This design was run with a modified .lib file in place of the original IHP SG13G2 PDK's. Gate delays, capacitances and power were changed (see the excerpt below), so these are not the results of the original IHP SG13G2. The PDK's .lef, .gds and wire RC files are unchanged.

--- config.mk ---
export PLATFORM = ihp-sg13g2
export DESIGN_NAME = range_tracker
export DESIGN_NICKNAME = d
export VERILOG_FILES = /design/src/rtl/range_tracker.sv
export SDC_FILE = /design/constraint.sdc
export NUM_CORES = 1
export LEC_CHECK = 0
export BUFFER_PORTS_ARGS = -buffer_cell sg13g2_buf_2
export CAP_MARGIN = 30
export CORE_AREA = 20 20 154 130
export DETAILED_ROUTE_END_ITERATION = 8
export DIE_AREA = 0 0 174 150
export GPL_TIMING_DRIVEN = 1
export LIB_FILES = /design/modified/sg13g2_stdcell_typ_1p20V_25C.lib
export PLACE_DENSITY = 0.67
export SLEW_MARGIN = 5
export SYNTH_ARGS = -nofsm -noshare
export SYNTH_HDL_FRONTEND = slang
export SYNTH_SLANG_ARGS = --single-unit
--- constraint.sdc ---
create_clock -name clock -period 2.6 [get_ports clock]
set_input_delay 0 -clock clock [delete_from_list [all_inputs] [get_ports clock]]
set_output_delay 0 -clock clock [all_outputs]
set_load 0.02 [all_outputs]
--- src/rtl/range_tracker.sv ---
// rtl/range_tracker.sv - burst range/max/min/count tracker with busy/valid/error handshake
//
// Captures a burst of samples framed by go (first sample) and finish (last
// sample) and reports, according to the mode latched at go, the range
// (max-min), max, min or sample count of the burst. The result is presented
// one cycle after finish and holds until the next accepted go.
//
// Optional build macro: RANGE_TRACKER_MIDPOINT_EN
//   When defined, mode 11 returns the midpoint (max+min)>>>1 instead of the
//   count. The count register is still kept.
//
// Ports:
//   clock    in   system clock, rising edge
//   reset    in   asynchronous active-low reset
//   go       in   start of capture, data_in this cycle is the first sample
//   finish   in   end of capture, data_in this cycle is the last sample
//   mode     in   [1:0] 00 range, 01 max, 10 min, 11 count (or midpoint)
//   data_in  in   [WIDTH-1:0] sample bus
//   result   out  [WIDTH:0] selected result, zero/sign extended
//   valid    out  result is stable and valid
//   busy     out  capture in progress
//   error    out  sticky protocol error, cleared by the next accepted go
module range_tracker #(
  parameter int WIDTH     = 9,
  parameter bit SIGNED    = 1'b0,
  parameter int CNT_WIDTH = 8
) (
  input  logic             clock,
  input  logic             reset,
  input  logic             go,
  input  logic             finish,
  input  logic [1:0]       mode,
  input  logic [WIDTH-1:0] data_in,
  output logic [WIDTH:0]   result,
  output logic             valid,
  output logic             busy,
  output logic             error
);

  typedef enum logic [1:0] {
    IDLE    = 2'd0,
    COLLECT = 2'd1,
    DONE    = 2'd2
  } state_t;

  state_t               state;
  logic [WIDTH-1:0]     min_q;
  logic [WIDTH-1:0]     max_q;
  logic [CNT_WIDTH-1:0] cnt_q;
  logic [1:0]           mode_q;

  logic [WIDTH-1:0]     min_nx;
  logic [WIDTH-1:0]     max_nx;
  logic [CNT_WIDTH-1:0] cnt_nx;

  // Final values of the capture as they will stand after this cycle's sample.
  logic [WIDTH-1:0]     fmin;
  logic [WIDTH-1:0]     fmax;
  logic [CNT_WIDTH-1:0] fcnt;
  logic [1:0]           fmode;
  logic [WIDTH:0]       res_nx;

  function automatic logic less(input logic [WIDTH-1:0] a, input logic [WIDTH-1:0] b);
    if (SIGNED) return ($signed(a) < $signed(b));
    else        return (a < b);
  endfunction

  // Widen by one bit so that range and midpoint arithmetic cannot overflow.
  function automatic logic [WIDTH:0] ext(input logic [WIDTH-1:0] a);
    return SIGNED ? {a[WIDTH-1], a} : {1'b0, a};
  endfunction

  always_comb begin
    min_nx = less(data_in, min_q) ? data_in : min_q;
    max_nx = less(max_q, data_in) ? data_in : max_q;
    cnt_nx = (cnt_q == {CNT_WIDTH{1'b1}}) ? cnt_q : cnt_q + CNT_WIDTH'(1);
  end

  // Outside COLLECT only a go+finish single-sample capture can produce a
  // result, so the final values are the current sample and the live mode.
  always_comb begin
    if (state == COLLECT) begin
      fmin  = min_nx;
      fmax  = max_nx;
      fcnt  = cnt_nx;
      fmode = mode_q;
    end else begin
      fmin  = data_in;
      fmax  = data_in;
      fcnt  = CNT_WIDTH'(1);
      fmode = mode;
    end
  end

`ifdef RANGE_TRACKER_MIDPOINT_EN
  logic [WIDTH:0] mid_sum;
  assign mid_sum = ext(fmax) + ext(fmin);
`endif

  always_comb begin
    res_nx = '0;
    case (fmode)
      2'b00:   res_nx = ext(fmax) - ext(fmin);
      2'b01:   res_nx = ext(fmax);
      2'b10:   res_nx = ext(fmin);
      default: begin
`ifdef RANGE_TRACKER_MIDPOINT_EN
        // Arithmetic shift rounds toward negative infinity in signed mode.
        if (SIGNED) res_nx = $signed(mid_sum) >>> 1;
        else        res_nx = mid_sum >> 1;
`else
        res_nx = (WIDTH+1)'(fcnt);
`endif
      end
    endcase
  end

  always_ff @(posedge clock or negedge reset) begin
    if (!reset) begin
      state  <= IDLE;
      min_q  <= '0;
      max_q  <= '0;
      cnt_q  <= '0;
      mode_q <= '0;
      result <= '0;
      valid  <= 1'b0;
      busy   <= 1'b0;
      error  <= 1'b0;
    end else begin
      case (state)
        IDLE, DONE: begin
          if (go) begin
            mode_q <= mode;
            min_q  <= data_in;
            max_q  <= data_in;
            cnt_q  <= CNT_WIDTH'(1);
            error  <= 1'b0;
            if (finish) begin
              state  <= DONE;
              valid  <= 1'b1;
              busy   <= 1'b0;
              result <= res_nx;
            end else begin
              state <= COLLECT;
              valid <= 1'b0;
              busy  <= 1'b1;
            end
          end else if (finish && state == IDLE) begin
            // A stray finish in DONE is harmless; only IDLE flags it.
            error <= 1'b1;
          end
        end
        COLLECT: begin
          if (go) begin
            error  <= 1'b1;
            state  <= IDLE;
            busy   <= 1'b0;
            valid  <= 1'b0;
            result <= '0;
            min_q  <= '0;
            max_q  <= '0;
            cnt_q  <= '0;
          end else begin
            min_q <= min_nx;
            max_q <= max_nx;
            cnt_q <= cnt_nx;
            if (finish) begin
              state  <= DONE;
              busy   <= 1'b0;
              valid  <= 1'b1;
              result <= res_nx;
            end
          end
        end
        default: state <= IDLE;
      endcase
    end
  end

endmodule

--- ihp-sg13g2_excerpts/config.mk ---
# From ihp-sg13g2/config.mk (excerpt)
# A value set with ?= is a default, which the design's own settings replace.
export DONT_USE_CELLS += \
sg13g2_lgcp_1 \
sg13g2_sighold \
sg13g2_slgcp_1 \
sg13g2_dfrbp_2
export IO_PLACER_V ?= Metal2
export IO_PLACER_H ?= Metal3
export MIN_ROUTING_LAYER    ?= Metal2
export MAX_ROUTING_LAYER    ?= Metal5
--- ihp-sg13g2_excerpts/tech.lef ---
# From ihp-sg13g2/lef/sg13g2_tech.lef (excerpt)
LAYER Metal2
  TYPE ROUTING ;
  DIRECTION VERTICAL ;
  PITCH 0.48 ;
  WIDTH 0.20 ;
END Metal2
LAYER Metal3
  TYPE ROUTING ;
  DIRECTION HORIZONTAL ;
  PITCH 0.42 ;
  WIDTH 0.20 ;
END Metal3
LAYER Metal4
  TYPE ROUTING ;
  DIRECTION VERTICAL ;
  PITCH 0.48 ;
  WIDTH 0.20 ;
END Metal4
LAYER Metal5
  TYPE ROUTING ;
  DIRECTION HORIZONTAL ;
  PITCH 0.42 ;
  WIDTH 0.20 ;
END Metal5
# From ihp-sg13g2/lef/sg13g2_stdcell.lef (excerpt)
SITE CoreSite
  CLASS CORE ;
  SIZE 0.48 BY 3.78 ;
END CoreSite
--- ihp-sg13g2_excerpts/setRC.tcl ---
# From ihp-sg13g2/setRC.tcl (excerpt)
# Resistance in kohm and capacitance in pF, per um of wire. Final timing uses extracted values instead.
set_layer_rc -layer Metal2 -resistance 2.53519E-03 -capacitance 1.69121E-04
set_layer_rc -layer Metal3 -resistance 1.54329E-03 -capacitance 1.82832E-04
set_layer_rc -layer Metal4 -resistance 6.31424E-04 -capacitance 1.66454E-04
set_layer_rc -layer Metal5 -resistance 6.84051E-04 -capacitance 8.57431E-05
set_wire_rc -signal -resistance 2.07259E-03 -capacitance 1.73072E-04
set_wire_rc -clock -resistance 2.48603E-03 -capacitance 1.44812E-04
--- ihp-sg13g2_excerpts/modified/cells.lib ---
/* Modified .lib (not the original IHP SG13G2 values) */
/* An excerpt, not the whole library; the values are the modified ones that the flow read. Cells:
   for some kinds of gate, the type with the most total area after synthesis. It also covers part of
   the worst setup path after synthesis. Some of that path's arcs have their delay table, with only
   the index points near the path's slews and loads. Of an arc's conditions, only those that set its
   delay on the path are kept. The other tables are samples, cut to their first index points. Other
   cells, attributes and tables are omitted. */
/* /design/modified/sg13g2_stdcell_typ_1p20V_25C.lib (modified) */
library (sg13g2_stdcell_typ_1p20V_25C) {
  delay_model : table_lookup;
  capacitive_load_unit (1,pf);
  leakage_power_unit : "1pW";
  time_unit : "1ns";
  voltage_unit : "1V";
  nom_voltage : 1.2;
  power_lut_template (POWER_7x7ds1) {
    variable_1 : input_transition_time;
    variable_2 : total_output_net_capacitance;
  }
  lu_table_template (TIMING_DELAY_7x7ds1) {
    variable_1 : input_net_transition;
    variable_2 : total_output_net_capacitance;
  }
  power_lut_template (passive_POWER_7x1ds1) {
    variable_1 : input_transition_time;
  }
  cell (sg13g2_a21oi_1) {
    area : 9.072;
    cell_leakage_power : 104.174;
    pin (Y) {
      direction : "output";
      function : "!((A1*A2)+B1)";
      internal_power () {
        related_pin : "B1";
        rise_power (POWER_7x7ds1) {
          index_1 ("0.0186, 0.0966, 0.174");
          index_2 ("0.001, 0.0234");
          values ( \
            "0.00163154, 0.00195706", \
            "0.00158829, 0.00177601", \
            "0.00170033, 0.00172032" \
          );
        }
      }
    }
    pin (A1) {
      direction : "input";
      capacitance : 0.002381;
    }
    pin (A2) {
      direction : "input";
      capacitance : 0.0024091;
    }
    pin (B1) {
      direction : "input";
      capacitance : 0.00227385;
    }
  }
  cell (sg13g2_a22oi_1) {
    area : 10.8486;
    pin (Y) {
      direction : "output";
      function : "!((A1*A2)+(B1*B2))";
      timing () {
        related_pin : "B1";
        timing_sense : negative_unate;
        timing_type : combinational;
        when : "(A1 * !A2)";
        cell_fall (TIMING_DELAY_7x7ds1) {
          index_1 ("0.0966, 0.174, 0.3294");
          index_2 ("0.001, 0.0234, 0.039");
          values ( \
            "0.0839453, 0.21901, 0.302426", \
            "0.104167, 0.259749, 0.347059", \
            "0.131519, 0.326505, 0.424573" \
          );
        }
      }
    }
    pin (A1) {
      direction : "input";
      capacitance : 0.00245185;
    }
    pin (A2) {
      direction : "input";
      capacitance : 0.0024456;
    }
    pin (B1) {
      direction : "input";
      capacitance : 0.00239992;
    }
    pin (B2) {
      direction : "input";
      capacitance : 0.00238216;
    }
  }
  cell (sg13g2_and3_1) {
    area : 12.7008;
    cell_leakage_power : 123.196;
    pin (X) {
      direction : "output";
      function : "(A*B*C)";
      timing () {
        related_pin : "B";
        timing_sense : positive_unate;
        timing_type : combinational;
        cell_fall (TIMING_DELAY_7x7ds1) {
          index_1 ("0.0966, 0.174");
          index_2 ("0.001, 0.0234");
          values ( \
            "0.151697, 0.238558", \
            "0.187609, 0.276995" \
          );
        }
      }
    }
    pin (A) {
      direction : "input";
      capacitance : 0.00182572;
    }
    pin (B) {
      direction : "input";
      capacitance : 0.00181038;
    }
    pin (C) {
      direction : "input";
      capacitance : 0.00181619;
    }
  }
  cell (sg13g2_buf_1) {
    area : 7.2576;
    cell_leakage_power : 57.3648;
    pin (X) {
      direction : "output";
      function : "A";
    }
    pin (A) {
      direction : "input";
      capacitance : 0.00228602;
    }
  }
  cell (sg13g2_buf_4) {
    area : 14.5152;
    pin (X) {
      direction : "output";
      function : "A";
      timing () {
        related_pin : "A";
        timing_sense : positive_unate;
        timing_type : combinational;
        cell_fall (TIMING_DELAY_7x7ds1) {
          index_1 ("0.0186, 0.0966");
          index_2 ("0.001, 0.0936");
          values ( \
            "0.0586979, 0.119047", \
            "0.0938544, 0.155152" \
          );
        }
      }
    }
    pin (A) {
      direction : "input";
      capacitance : 0.00373917;
    }
  }
  cell (sg13g2_dfrbpq_1) {
    area : 48.9888;
    cell_leakage_power : 398.202;
    pin (Q) {
      direction : "output";
      function : "IQ";
      timing () {
        related_pin : "CLK";
        timing_sense : non_unate;
        timing_type : rising_edge;
        cell_rise (TIMING_DELAY_7x7ds1) {
          index_1 ("0.0186, 0.0966");
          index_2 ("0.001, 0.0234");
          values ( \
            "0.242284, 0.343412", \
            "0.300519, 0.402538" \
          );
        }
      }
    }
    pin (CLK) {
      direction : "input";
      capacitance : 0.00296356;
      internal_power () {
        rise_power (passive_POWER_7x1ds1) {
          index_1 ("0.0186, 0.0966");
          values ( \
            "0.00983165, 0.00948784" \
          );
        }
      }
    }
    pin (D) {
      direction : "input";
      capacitance : 0.00151899;
    }
    pin (RESET_B) {
      direction : "input";
      capacitance : 0.00544273;
    }
    ff (IQ,IQN) {
      clear : "RESET_B'";
      clocked_on : "CLK";
      next_state : "D";
    }
  }
  cell (sg13g2_inv_1) {
    area : 5.4432;
    cell_leakage_power : 51.0326;
    pin (Y) {
      direction : "output";
      function : "!(A)";
      timing () {
        related_pin : "A";
        timing_sense : negative_unate;
        timing_type : combinational;
        cell_rise (TIMING_DELAY_7x7ds1) {
          index_1 ("0.0186, 0.0966, 0.174");
          index_2 ("0.001, 0.0234, 0.039");
          values ( \
            "0.0289962, 0.119705, 0.180673", \
            "0.0561651, 0.179604, 0.243002", \
            "0.0697376, 0.227052, 0.297844" \
          );
        }
      }
    }
    pin (A) {
      direction : "input";
      capacitance : 0.00298215;
    }
  }
  cell (sg13g2_mux2_1) {
    area : 18.144;
    cell_leakage_power : 145.34;
    pin (X) {
      direction : "output";
      function : "(!S*A0)+(S*A1)";
      timing () {
        related_pin : "A0";
        timing_sense : positive_unate;
        timing_type : combinational;
        cell_rise (TIMING_DELAY_7x7ds1) {
          index_1 ("0.0186, 0.0966");
          index_2 ("0.001, 0.0234, 0.039");
          values ( \
            "0.0979808, 0.185564, 0.240616", \
            "0.142025, 0.230021, 0.285192" \
          );
        }
      }
    }
    pin (A0) {
      direction : "input";
      capacitance : 0.00208541;
    }
    pin (A1) {
      direction : "input";
      capacitance : 0.00216346;
    }
    pin (S) {
      direction : "input";
      capacitance : 0.00378773;
    }
  }
  cell (sg13g2_nand2_1) {
    area : 7.2576;
    cell_leakage_power : 61.7467;
    pin (Y) {
      direction : "output";
      function : "!(A*B)";
      timing () {
        related_pin : "A";
        timing_sense : negative_unate;
        timing_type : combinational;
        cell_rise (TIMING_DELAY_7x7ds1) {
          index_1 ("0.0186, 0.0966, 0.174");
          index_2 ("0.001, 0.0234");
          values ( \
            "0.0224908, 0.0859917", \
            "0.0432685, 0.128218", \
            "0.0536375, 0.161675" \
          );
        }
      }
    }
    pin (A) {
      direction : "input";
      capacitance : 0.00213559;
    }
    pin (B) {
      direction : "input";
      capacitance : 0.00220381;
    }
  }
  cell (sg13g2_nor2_1) {
    area : 7.2576;
    cell_leakage_power : 60.5342;
    pin (Y) {
      direction : "output";
      function : "!(A+B)";
    }
    pin (A) {
      direction : "input";
      capacitance : 0.00319271;
    }
    pin (B) {
      direction : "input";
      capacitance : 0.00306501;
    }
  }
  cell (sg13g2_nor2b_2) {
    area : 12.7008;
    pin (Y) {
      direction : "output";
      function : "!(A+!B_N)";
      timing () {
        related_pin : "A";
        timing_sense : negative_unate;
        timing_type : combinational;
        cell_fall (TIMING_DELAY_7x7ds1) {
          index_1 ("0.0966, 0.174");
          index_2 ("0.001, 0.0468");
          values ( \
            "0.0601221, 0.18729", \
            "0.0756146, 0.240447" \
          );
        }
      }
    }
    pin (A) {
      direction : "input";
      capacitance : 0.00595523;
    }
    pin (B_N) {
      direction : "input";
      capacitance : 0.00281449;
    }
  }
  cell (sg13g2_o21ai_1) {
    area : 9.072;
    cell_leakage_power : 72.1848;
    pin (Y) {
      direction : "output";
      function : "!((A1+A2)*B1)";
      timing () {
        related_pin : "B1";
        timing_sense : negative_unate;
        timing_type : combinational;
        when : "(!A1 * A2)";
        cell_fall (TIMING_DELAY_7x7ds1) {
          index_1 ("0.0966, 0.174");
          index_2 ("0.001, 0.0234, 0.039");
          values ( \
            "0.0733857, 0.235814, 0.329094", \
            "0.0891698, 0.284081, 0.383689" \
          );
        }
      }
      internal_power () {
        related_pin : "B1";
        rise_power (POWER_7x7ds1) {
          index_1 ("0.0186, 0.0966");
          index_2 ("0.001, 0.0234");
          values ( \
            "0.001519, 0.00197964", \
            "0.00138144, 0.00176794" \
          );
        }
      }
    }
    pin (A1) {
      direction : "input";
      capacitance : 0.00246123;
    }
    pin (A2) {
      direction : "input";
      capacitance : 0.00243864;
    }
    pin (B1) {
      direction : "input";
      capacitance : 0.00234303;
    }
  }
  cell (sg13g2_or2_1) {
    area : 9.072;
    cell_leakage_power : 80.4265;
    pin (X) {
      direction : "output";
      function : "(A+B)";
      timing () {
        related_pin : "A";
        timing_sense : positive_unate;
        timing_type : combinational;
        cell_rise (TIMING_DELAY_7x7ds1) {
          index_1 ("0.0186, 0.0966, 0.174");
          index_2 ("0.001, 0.0234, 0.039");
          values ( \
            "0.0620034, 0.134575, 0.182351", \
            "0.102883, 0.176031, 0.223865", \
            "0.129247, 0.20335, 0.25114" \
          );
        }
      }
    }
    pin (A) {
      direction : "input";
      capacitance : 0.00264156;
    }
    pin (B) {
      direction : "input";
      capacitance : 0.00245792;
    }
  }
  cell (sg13g2_xnor2_1) {
    area : 14.5152;
    cell_leakage_power : 153.866;
    pin (Y) {
      direction : "output";
      function : "!(A^B)";
      timing () {
        related_pin : "A";
        timing_sense : non_unate;
        timing_type : combinational;
        cell_rise (TIMING_DELAY_7x7ds1) {
          index_1 ("0.0186, 0.0966, 0.174");
          index_2 ("0.001, 0.0234");
          values ( \
            "0.0576599, 0.1976", \
            "0.0868541, 0.231698", \
            "0.10499, 0.261149" \
          );
        }
      }
    }
    pin (A) {
      direction : "input";
      capacitance : 0.00427256;
    }
    pin (B) {
      direction : "input";
      capacitance : 0.00386712;
    }
  }
}
Results with the modified .lib:
== Word level (Yosys, flattened, before mapping) ==
Cells that the tools add are included.

* Add/subtract/negate cells: 2
* Multiply operators: 0
* Div/mod/pow operators: 0
* Order comparisons: 2
* Equality and inequality tests: 9
* Shift operators: 0
* Multiplexer cells: 39
* Bitwise gates (word level): 0
* Reductions and logical operators: 10

{| class="wikitable"
|+ Operator list
! kind !! count
|-
| two-way mux 9 bit || 7
|-
| case mux 9 bit (2 select lines) || 2
|-
| two-way mux 8 bit || 4
|-
| two-way mux 10 bit || 3
|-
| case mux 10 bit (3 select lines) || 1
|-
| case mux 10 bit (2 select lines) || 1
|-
| less-than comparator 9 bit || 2
|-
| case mux 8 bit (2 select lines) || 1
|-
| two-way mux 1 bit || 11
|-
| two-way mux 2 bit || 5
|-
| subtractor 9 x 9 -> 10 bit || 1
|-
| adder 8 x 1 -> 8 bit (second input constant) || 1
|-
| == test 8 bit (second input constant) || 1
|-
| inequality test 3 bit (second input constant) || 2
|-
| case mux 1 bit (2 select lines) || 3
|-
| AND reduction 2 bit || 3
|-
| AND reduction 3 bit || 2
|-
| == test 2 x 1 -> 1 bit (second input constant) || 2
|-
| == test 2 bit (second input constant) || 2
|-
| logical NOT 2 bit || 2
|-
| inequality test 2 bit (second input constant) || 2
|-
| case mux 2 bit (2 select lines) || 1
|-
| nonzero test 2 bit || 1
|-
| OR reduction 2 bit || 1
|-
| logical AND 1 bit || 1
|}

* Register bits after elaboration: 43
* Latch bits: 0
* Memory bits (writable): 0
* ROM bits: 0
* Input bits: 15
* Output and inout bits: 13
* Word-level logic and storage cells: 71
* Memories kept: 0

== Logic depth before layout (Yosys ltp) ==
* Word-level depth: 8
* Depth in mapped cells: 16
* Mapped depth without buffers: 13

== Worst setup path before layout ==
Ideal clock, no wire load.

* Kind: register to register
* Start point: register max_q[7]
* End point: register result[7]
* Setup time: 0.209 ns
* Data arrival time: 2.678 ns
* Required time: 2.391 ns
* Slack: -0.287 ns
* Cell stages (with the launch flop): 15
* Buffers on the path: 1
* Period minus slack after synthesis: 2.887 ns
* Path through: dfrbpq_1 > nor2b_2 > o21ai_1 > a221oi_1 > a21o_1 > buf_4 > nor3_2 > a221oi_1 > o21ai_1 > o21ai_1 > a221oi_1 > a22oi_1 > and3_1 > nor3_2 > a22oi_1

* Word-level cells in the longest chain between the ends: 8
* Elaborated cells on any way between the ends: 9
* Those cells by class: add/sub (1); order compare (1); mux (7)

{| class="wikitable"
|+ Ends and longest elaborated chain
! element !! RTL line !! source
|-
| start, declared || 48 || <nowiki>logic [WIDTH-1:0] max_q;</nowiki>
|-
| start signal, assigned || 135 || <nowiki>max_q <= data_in;</nowiki>
|-
| start signal, assigned || 165 || <nowiki>max_q <= max_nx;</nowiki>
|-
| less-than comparator 9 bit || 65 || <nowiki>else return (a < b);</nowiki>
|-
| two-way mux 9 bit * || 75 || <nowiki>max_nx = less(max_q, data_in) ? data_in : max_q;</nowiki>
|-
| two-way mux 9 bit * || 82 || <nowiki>if (state == COLLECT) begin</nowiki>
|-
| subtractor 9 x 9 -> 10 bit || 103 || <nowiki>2'b00: res_nx = ext(fmax) - ext(fmin);</nowiki>
|-
| case mux 10 bit (3 select lines) * || 102 || <nowiki>case (fmode)</nowiki>
|-
| two-way mux 10 bit * || 138, 167 ||
|-
| two-way mux 10 bit, on equally long branches || 154, 132 ||
|-
| case mux 10 bit (2 select lines) * || 130 || <nowiki>case (state)</nowiki>
|-
| end signal, assigned || 142 || <nowiki>result <= res_nx;</nowiki>
|-
| end signal, assigned || 171 || <nowiki>result <= res_nx;</nowiki>
|-
| end, declared || 34 || <nowiki>output logic [WIDTH:0] result,</nowiki>
|}

Every way passes the cells marked *; elsewhere a longest branch is shown, timed or not. The select of a mux whose other input is x is not followed.
A chain may end at the register's enable or synchronous reset.

== Final worst setup path ==
Ends and elaborated chain as after synthesis.

== Use of the excerpt's cells after synthesis ==
{| class="wikitable"
|+ Instances and area
! cell type !! count !! area (µm²)
|-
| dfrbpq_1 || 43 || 2106.5
|-
| o21ai_1 || 82 || 743.9
|-
| a21oi_1 || 50 || 453.6
|-
| a22oi_1 || 41 || 444.8
|-
| mux2_1 || 24 || 435.5
|-
| nand2_1 || 53 || 384.7
|-
| buf_1 || 44 || 319.3
|-
| nor2_1 || 38 || 275.8
|-
| inv_1 || 32 || 174.2
|-
| xnor2_1 || 9 || 130.6
|-
| and3_1 || 7 || 88.9
|-
| or2_1 || 4 || 36.3
|-
| buf_4 || 1 || 14.5
|-
| nor2b_2 || 1 || 12.7
|-
| types not in the excerpt (19) || 126 || 1393.5
|-
| all cells || 555 || 7014.7
|}

== Cell delays on the worst setup path before layout ==
Ideal clock, no wire load.

* Kind: register to register
* Clock arrival at the launching flip-flop: 0.0000 ns

{| class="wikitable"
|+ Arc by arc
! cell type !! pins !! edges !! slew at the input (ns) !! load (pF) !! cell delay (ns) !! arrival at the output (ns)
|-
| dfrbpq_1 || CLK to Q || rise to rise || 0.0000 || 0.0190 || 0.3094 || 0.3094
|-
| nor2b_2 || A to Y || rise to fall || 0.1336 || 0.0084 || 0.0908 || 0.4002
|-
| o21ai_1 || A1 to Y || fall to rise || 0.0627 || 0.0134 || 0.2448 || 0.6451
|-
| a221oi_1 || A2 to Y || rise to fall || 0.2412 || 0.0064 || 0.2025 || 0.8476
|-
| a21o_1 || B1 to X || fall to fall || 0.1426 || 0.0036 || 0.1860 || 1.0336
|-
| buf_4 || A to X || fall to fall || 0.0408 || 0.0234 || 0.0834 || 1.1170
|-
| nor3_2 || A to Y || fall to rise || 0.0314 || 0.0119 || 0.1880 || 1.3049
|-
| a221oi_1 || B1 to Y || rise to fall || 0.1903 || 0.0024 || 0.1394 || 1.4444
|-
| o21ai_1 || A1 to Y || fall to rise || 0.1096 || 0.0067 || 0.1999 || 1.6443
|-
| o21ai_1 || B1 to Y || rise to fall || 0.1616 || 0.0093 || 0.1569 || 1.8012
|-
| a221oi_1 || B2 to Y || fall to rise || 0.1282 || 0.0096 || 0.2882 || 2.0894
|-
| a22oi_1 || B1 to Y || rise to fall || 0.2489 || 0.0095 || 0.1835 || 2.2729
|-
| and3_1 || B to X || fall to fall || 0.1397 || 0.0061 || 0.1918 || 2.4648
|-
| nor3_2 || A to Y || fall to rise || 0.0501 || 0.0024 || 0.1322 || 2.5969
|-
| a22oi_1 || B2 to Y || rise to fall || 0.0986 || 0.0015 || 0.0811 || 2.6780
|}

* Data arrival time: 2.6780 ns
* Required time: 2.3910 ns
* Slack: -0.2870 ns

Results with the modified .lib:
==> out/qor.csv <==
stage,metric,value,unit
run_status,status,"finished, violations left",
run_status,failing checks,setup timing,
setup_path,Critical Path RT,2.62,ns
placed_design,Port Buffers,27,
sta,Rel. slew slack,84.8,%
sta,"Hold Vio Cnt, Final",0,
power_and_ir_drop,Worst VDD drop,5.02,mV
synthesis,Yosys warning count,1,
synthesis,Synth area leaders,"dfrbpq_1 30%, o21ai_1 11%, a21oi_1 6.5%",
die,Row Count,28,
synthesis,synthesized area,7020,um2
setup_path,crit path DAT,3.12,ns
clock_network,cts bufs inserted,9,
power_and_ir_drop,Gate power share,44.7,%
synthesis,Yosys reg bits,43,
power_and_ir_drop,Leakage,271,nW
power_and_ir_drop,clock share of power,13.0,%
sta,Tmin final,3.10,ns
synthesis,syn_area_per_cell,12.6,um2
synthesis,register area share after synthesis,30.0,%
sta,endpoints failing setup,7,
drt,initial DRC count,383,
power_and_ir_drop,Net Sw Power,0.816,mW
setup_path,Setup CP Type,register to register,
sta,Final Cycle Share,119,%
sta,Hold WS,0.0325,ns
sta,max-slew violations,0,
drt,# DRC,0,
die,die area,26100,um2
clock_network,clock root buffer,buf_4,
die,tap cells,0,
final_layout,fraction of layout cells with a size suffix above 1,13.3,%
synthesis,Yosys top cell area share,30.0,%
final_layout,fin util,61.1,%
final_layout,Area Overhead vs Synth,23.1,%
hold_path,WHS Endpoint,mode_q[1],
synthesis,Netlist cell types,33,
sta,worst setup margin,-0.497,ns
drt,post-route ant nets,0,
placed_design,"Cell Area, Placed",8120,um2
final_layout,Final Instance Area,8630,um2
drt,total wire length,18500,um
global_route,grt total ovfl,0,
die,die span in y,150,um
clock_network,CTS H-tree lvls,3,
synthesis,Synth Net Count,570,
global_route,antenna violations before repair,0,
setup_path,crit path max fanout,5,
global_route,largest net degree at the start of global routing,9,
die,chip width,174,um
hold_path,worst hold path class,primary input to register,
power_and_ir_drop,Pwr Density,270,nW/um2
sta,Max Fclk,0.323,GHz
setup_path,Critical Path Sink Type,register,
die,starting density of the core,49.7,%
drt,WL per Instance,25.4,um
synthesis,Mapped Cells,555,
setup_path,worst r2r src,max_q[7],
clock_network,TritonCTS clock tree,done,
final_layout,Fill cells,803,
setup_path,FF-to-FF setup slack,-0.50,ns
sta,Worst Tran Pin Value,0.381,ns
final_layout,fin nets,740,
clock_network,clock slew at reported path FFs,0.05,ns
die,IO Count,28,
global_route,first-pass GRT wire length,28800,um
run,MaxCap Viol Count,0,
drt,vias post-DR,4767,
hold_path,min-delay src,mode[1],
power_and_ir_drop,internal cell power,1.52,mW
drt,Pre-antenna DRT Iters,4,
setup_path,Reg2Reg Capture Point,result[7],
power_and_ir_drop,Total Power,2.34,mW
synthesis,Commonest cells post-synth,"82 x o21ai_1, 53 x nand2_1, 50 x a21oi_1",
synthesis,post-synth top area cell,dfrbpq_1,
global_route,GRT Util Overall,9.50,%
die,core area,14100,um2
clock_network,clock latency on the worst-skew pair,0.23,ns
synthesis,Main synth FF type,dfrbpq_1,
placed_design,global placement routability congestion,0.516,
sta,max-fanout violation count,0,
sta,RSZ-0062 raised after global routing,true,
hold_path,worst hold stages,2,
placed_design,post-DP HPWL,14600,um
power_and_ir_drop,sw frac,34.9,%
sta,skew final,0.00971,ns
clock_network,# clock sinks,43,
placed_design,Post-Place Worst Slack,-0.504,ns
setup_path,R2R depth,19,
drt,Vias/cell,6.55,
setup_path,CP Launch Type,register,
global_route,vias in the first global route,4668,
clock_network,Longest Clk Path Bufs,2,
final_layout,Antenna Cells,0,
synthesis,top-count cell post-synth,o21ai_1,
power_and_ir_drop,Seq pwr share,42.3,%
worst max-delay path, cell delays in order (launching register included):
cell      delay [ns]
dfrbpq_2        0.33
buf_8           0.09
nand2b_1        0.08
o21ai_1         0.09
buf_2           0.12
a221oi_1        0.13
a21o_1          0.24
buf_4           0.10
nor3_2          0.20
a221oi_1        0.16
o21ai_1         0.25
o21ai_1         0.13
buf_2           0.11
a221oi_1        0.18
buf_2           0.13
a22oi_1         0.09
buf_2           0.11
and3_1          0.15
nor3_2          0.12
a22oi_1         0.09
area by class of cell:
class	instances	area, um2	area share, %
Timing Repair Buffer	208	1690	19.6
Inverter	32	176	2.04
Multi-Input combinational cell	431	4500	52.1
Sequential cell	43	2110	24.4
Clock inverter	5	27.2	0.315
Clock buffer	9	131	1.51
cells by family after synthesis:
family / share of synthesized area [%]
compound gates: 30.6
simple gates: 22.9
buf+inv: 7.76
flops: 30.0
mux: 6.21
xor+xnor: 2.48
what timing repair did:
action	in CTS	in global routing
cloned	0	0
pin swaps	27	24
resized for setup	23	17
endpoints found under the setup margin	8	9
setup buffers	17	9
hold buffers	0	0
registers in the layout (all words and copies together) (netlist names):
| signal | count |
|---|---|
| state | 2 |
| busy | 1 |
| cnt_q | 8 |
| valid | 1 |
| result | 10 |
| min_q | 9 |
| mode_q | 2 |
| error | 1 |
| max_q | 9 |
power groups by stage:
stage / sequential [mW] / combinational [mW] / clock, mW
6_report: 0.988 / 1.04 / 0.303
2_1_floorplan: 1.00 / 0.522 / 0
3_3_place_gp: 0.989 / 0.886 / 0
5_1_grt: 0.999 / 1.14 / 0.336
3_5_place_dp: 0.994 / 0.913 / 0
4_1_cts: 0.986 / 0.978 / 0.313
worst max path at each step:
| stage | startpoint | end |
|---|---|---|
| floorplan | max_q[7] | result[7] |
| global placement | max_q[6] | result[7] |
| detailed placement | max_q[6] | result[6] |
| CTS | max_q[7] | result[7] |
| global route | max_q[7] | result[7] |
| finish | max_q[7] | result[7] |
through the flow:
| step | setup TNS, ns | std cells |
|---|---|---|
| floorplan | -0.488 | 555 |
| global placement | -1.88 | 695 |
| detailed placement | -2.49 | 695 |
| CTS | -1.29 | 725 |
| global route | -3.58 | 728 |
| finish | -2.45 | 728 |
layout by cell type, fill, tap and decap left out, drive strengths merged, types with 7 or more instances in the layout:
cell type,netlist,final
xnor2,9,9
and3,7,7
a21oi,51,51
o21ai,82,82
mux2,24,24
inv,32,37
and2,9,9
nand2,53,53
buf,49,217
a22oi,41,41
a221oi,24,24
nor3,14,14
nor2,39,39
nand2b,28,28
nor2b,9,9
dfrbpq,43,43
a21o,11,11
nand3,13,13
per-layer routing:
| metal | vias up | routed length [um] | global-route usage [%] |
|---|---|---|---|
| Metal5 | - | 45 | 0 |
| Metal2 | 2180 | 8760 | 23.0 |
| Metal3 | 221 | 8570 | 15.6 |
| Metal4 | 5 | 1130 | 0.396 |
| Metal1 | 2361 | - | - |
No activity file was read; power rests on OpenSTA's default activity.
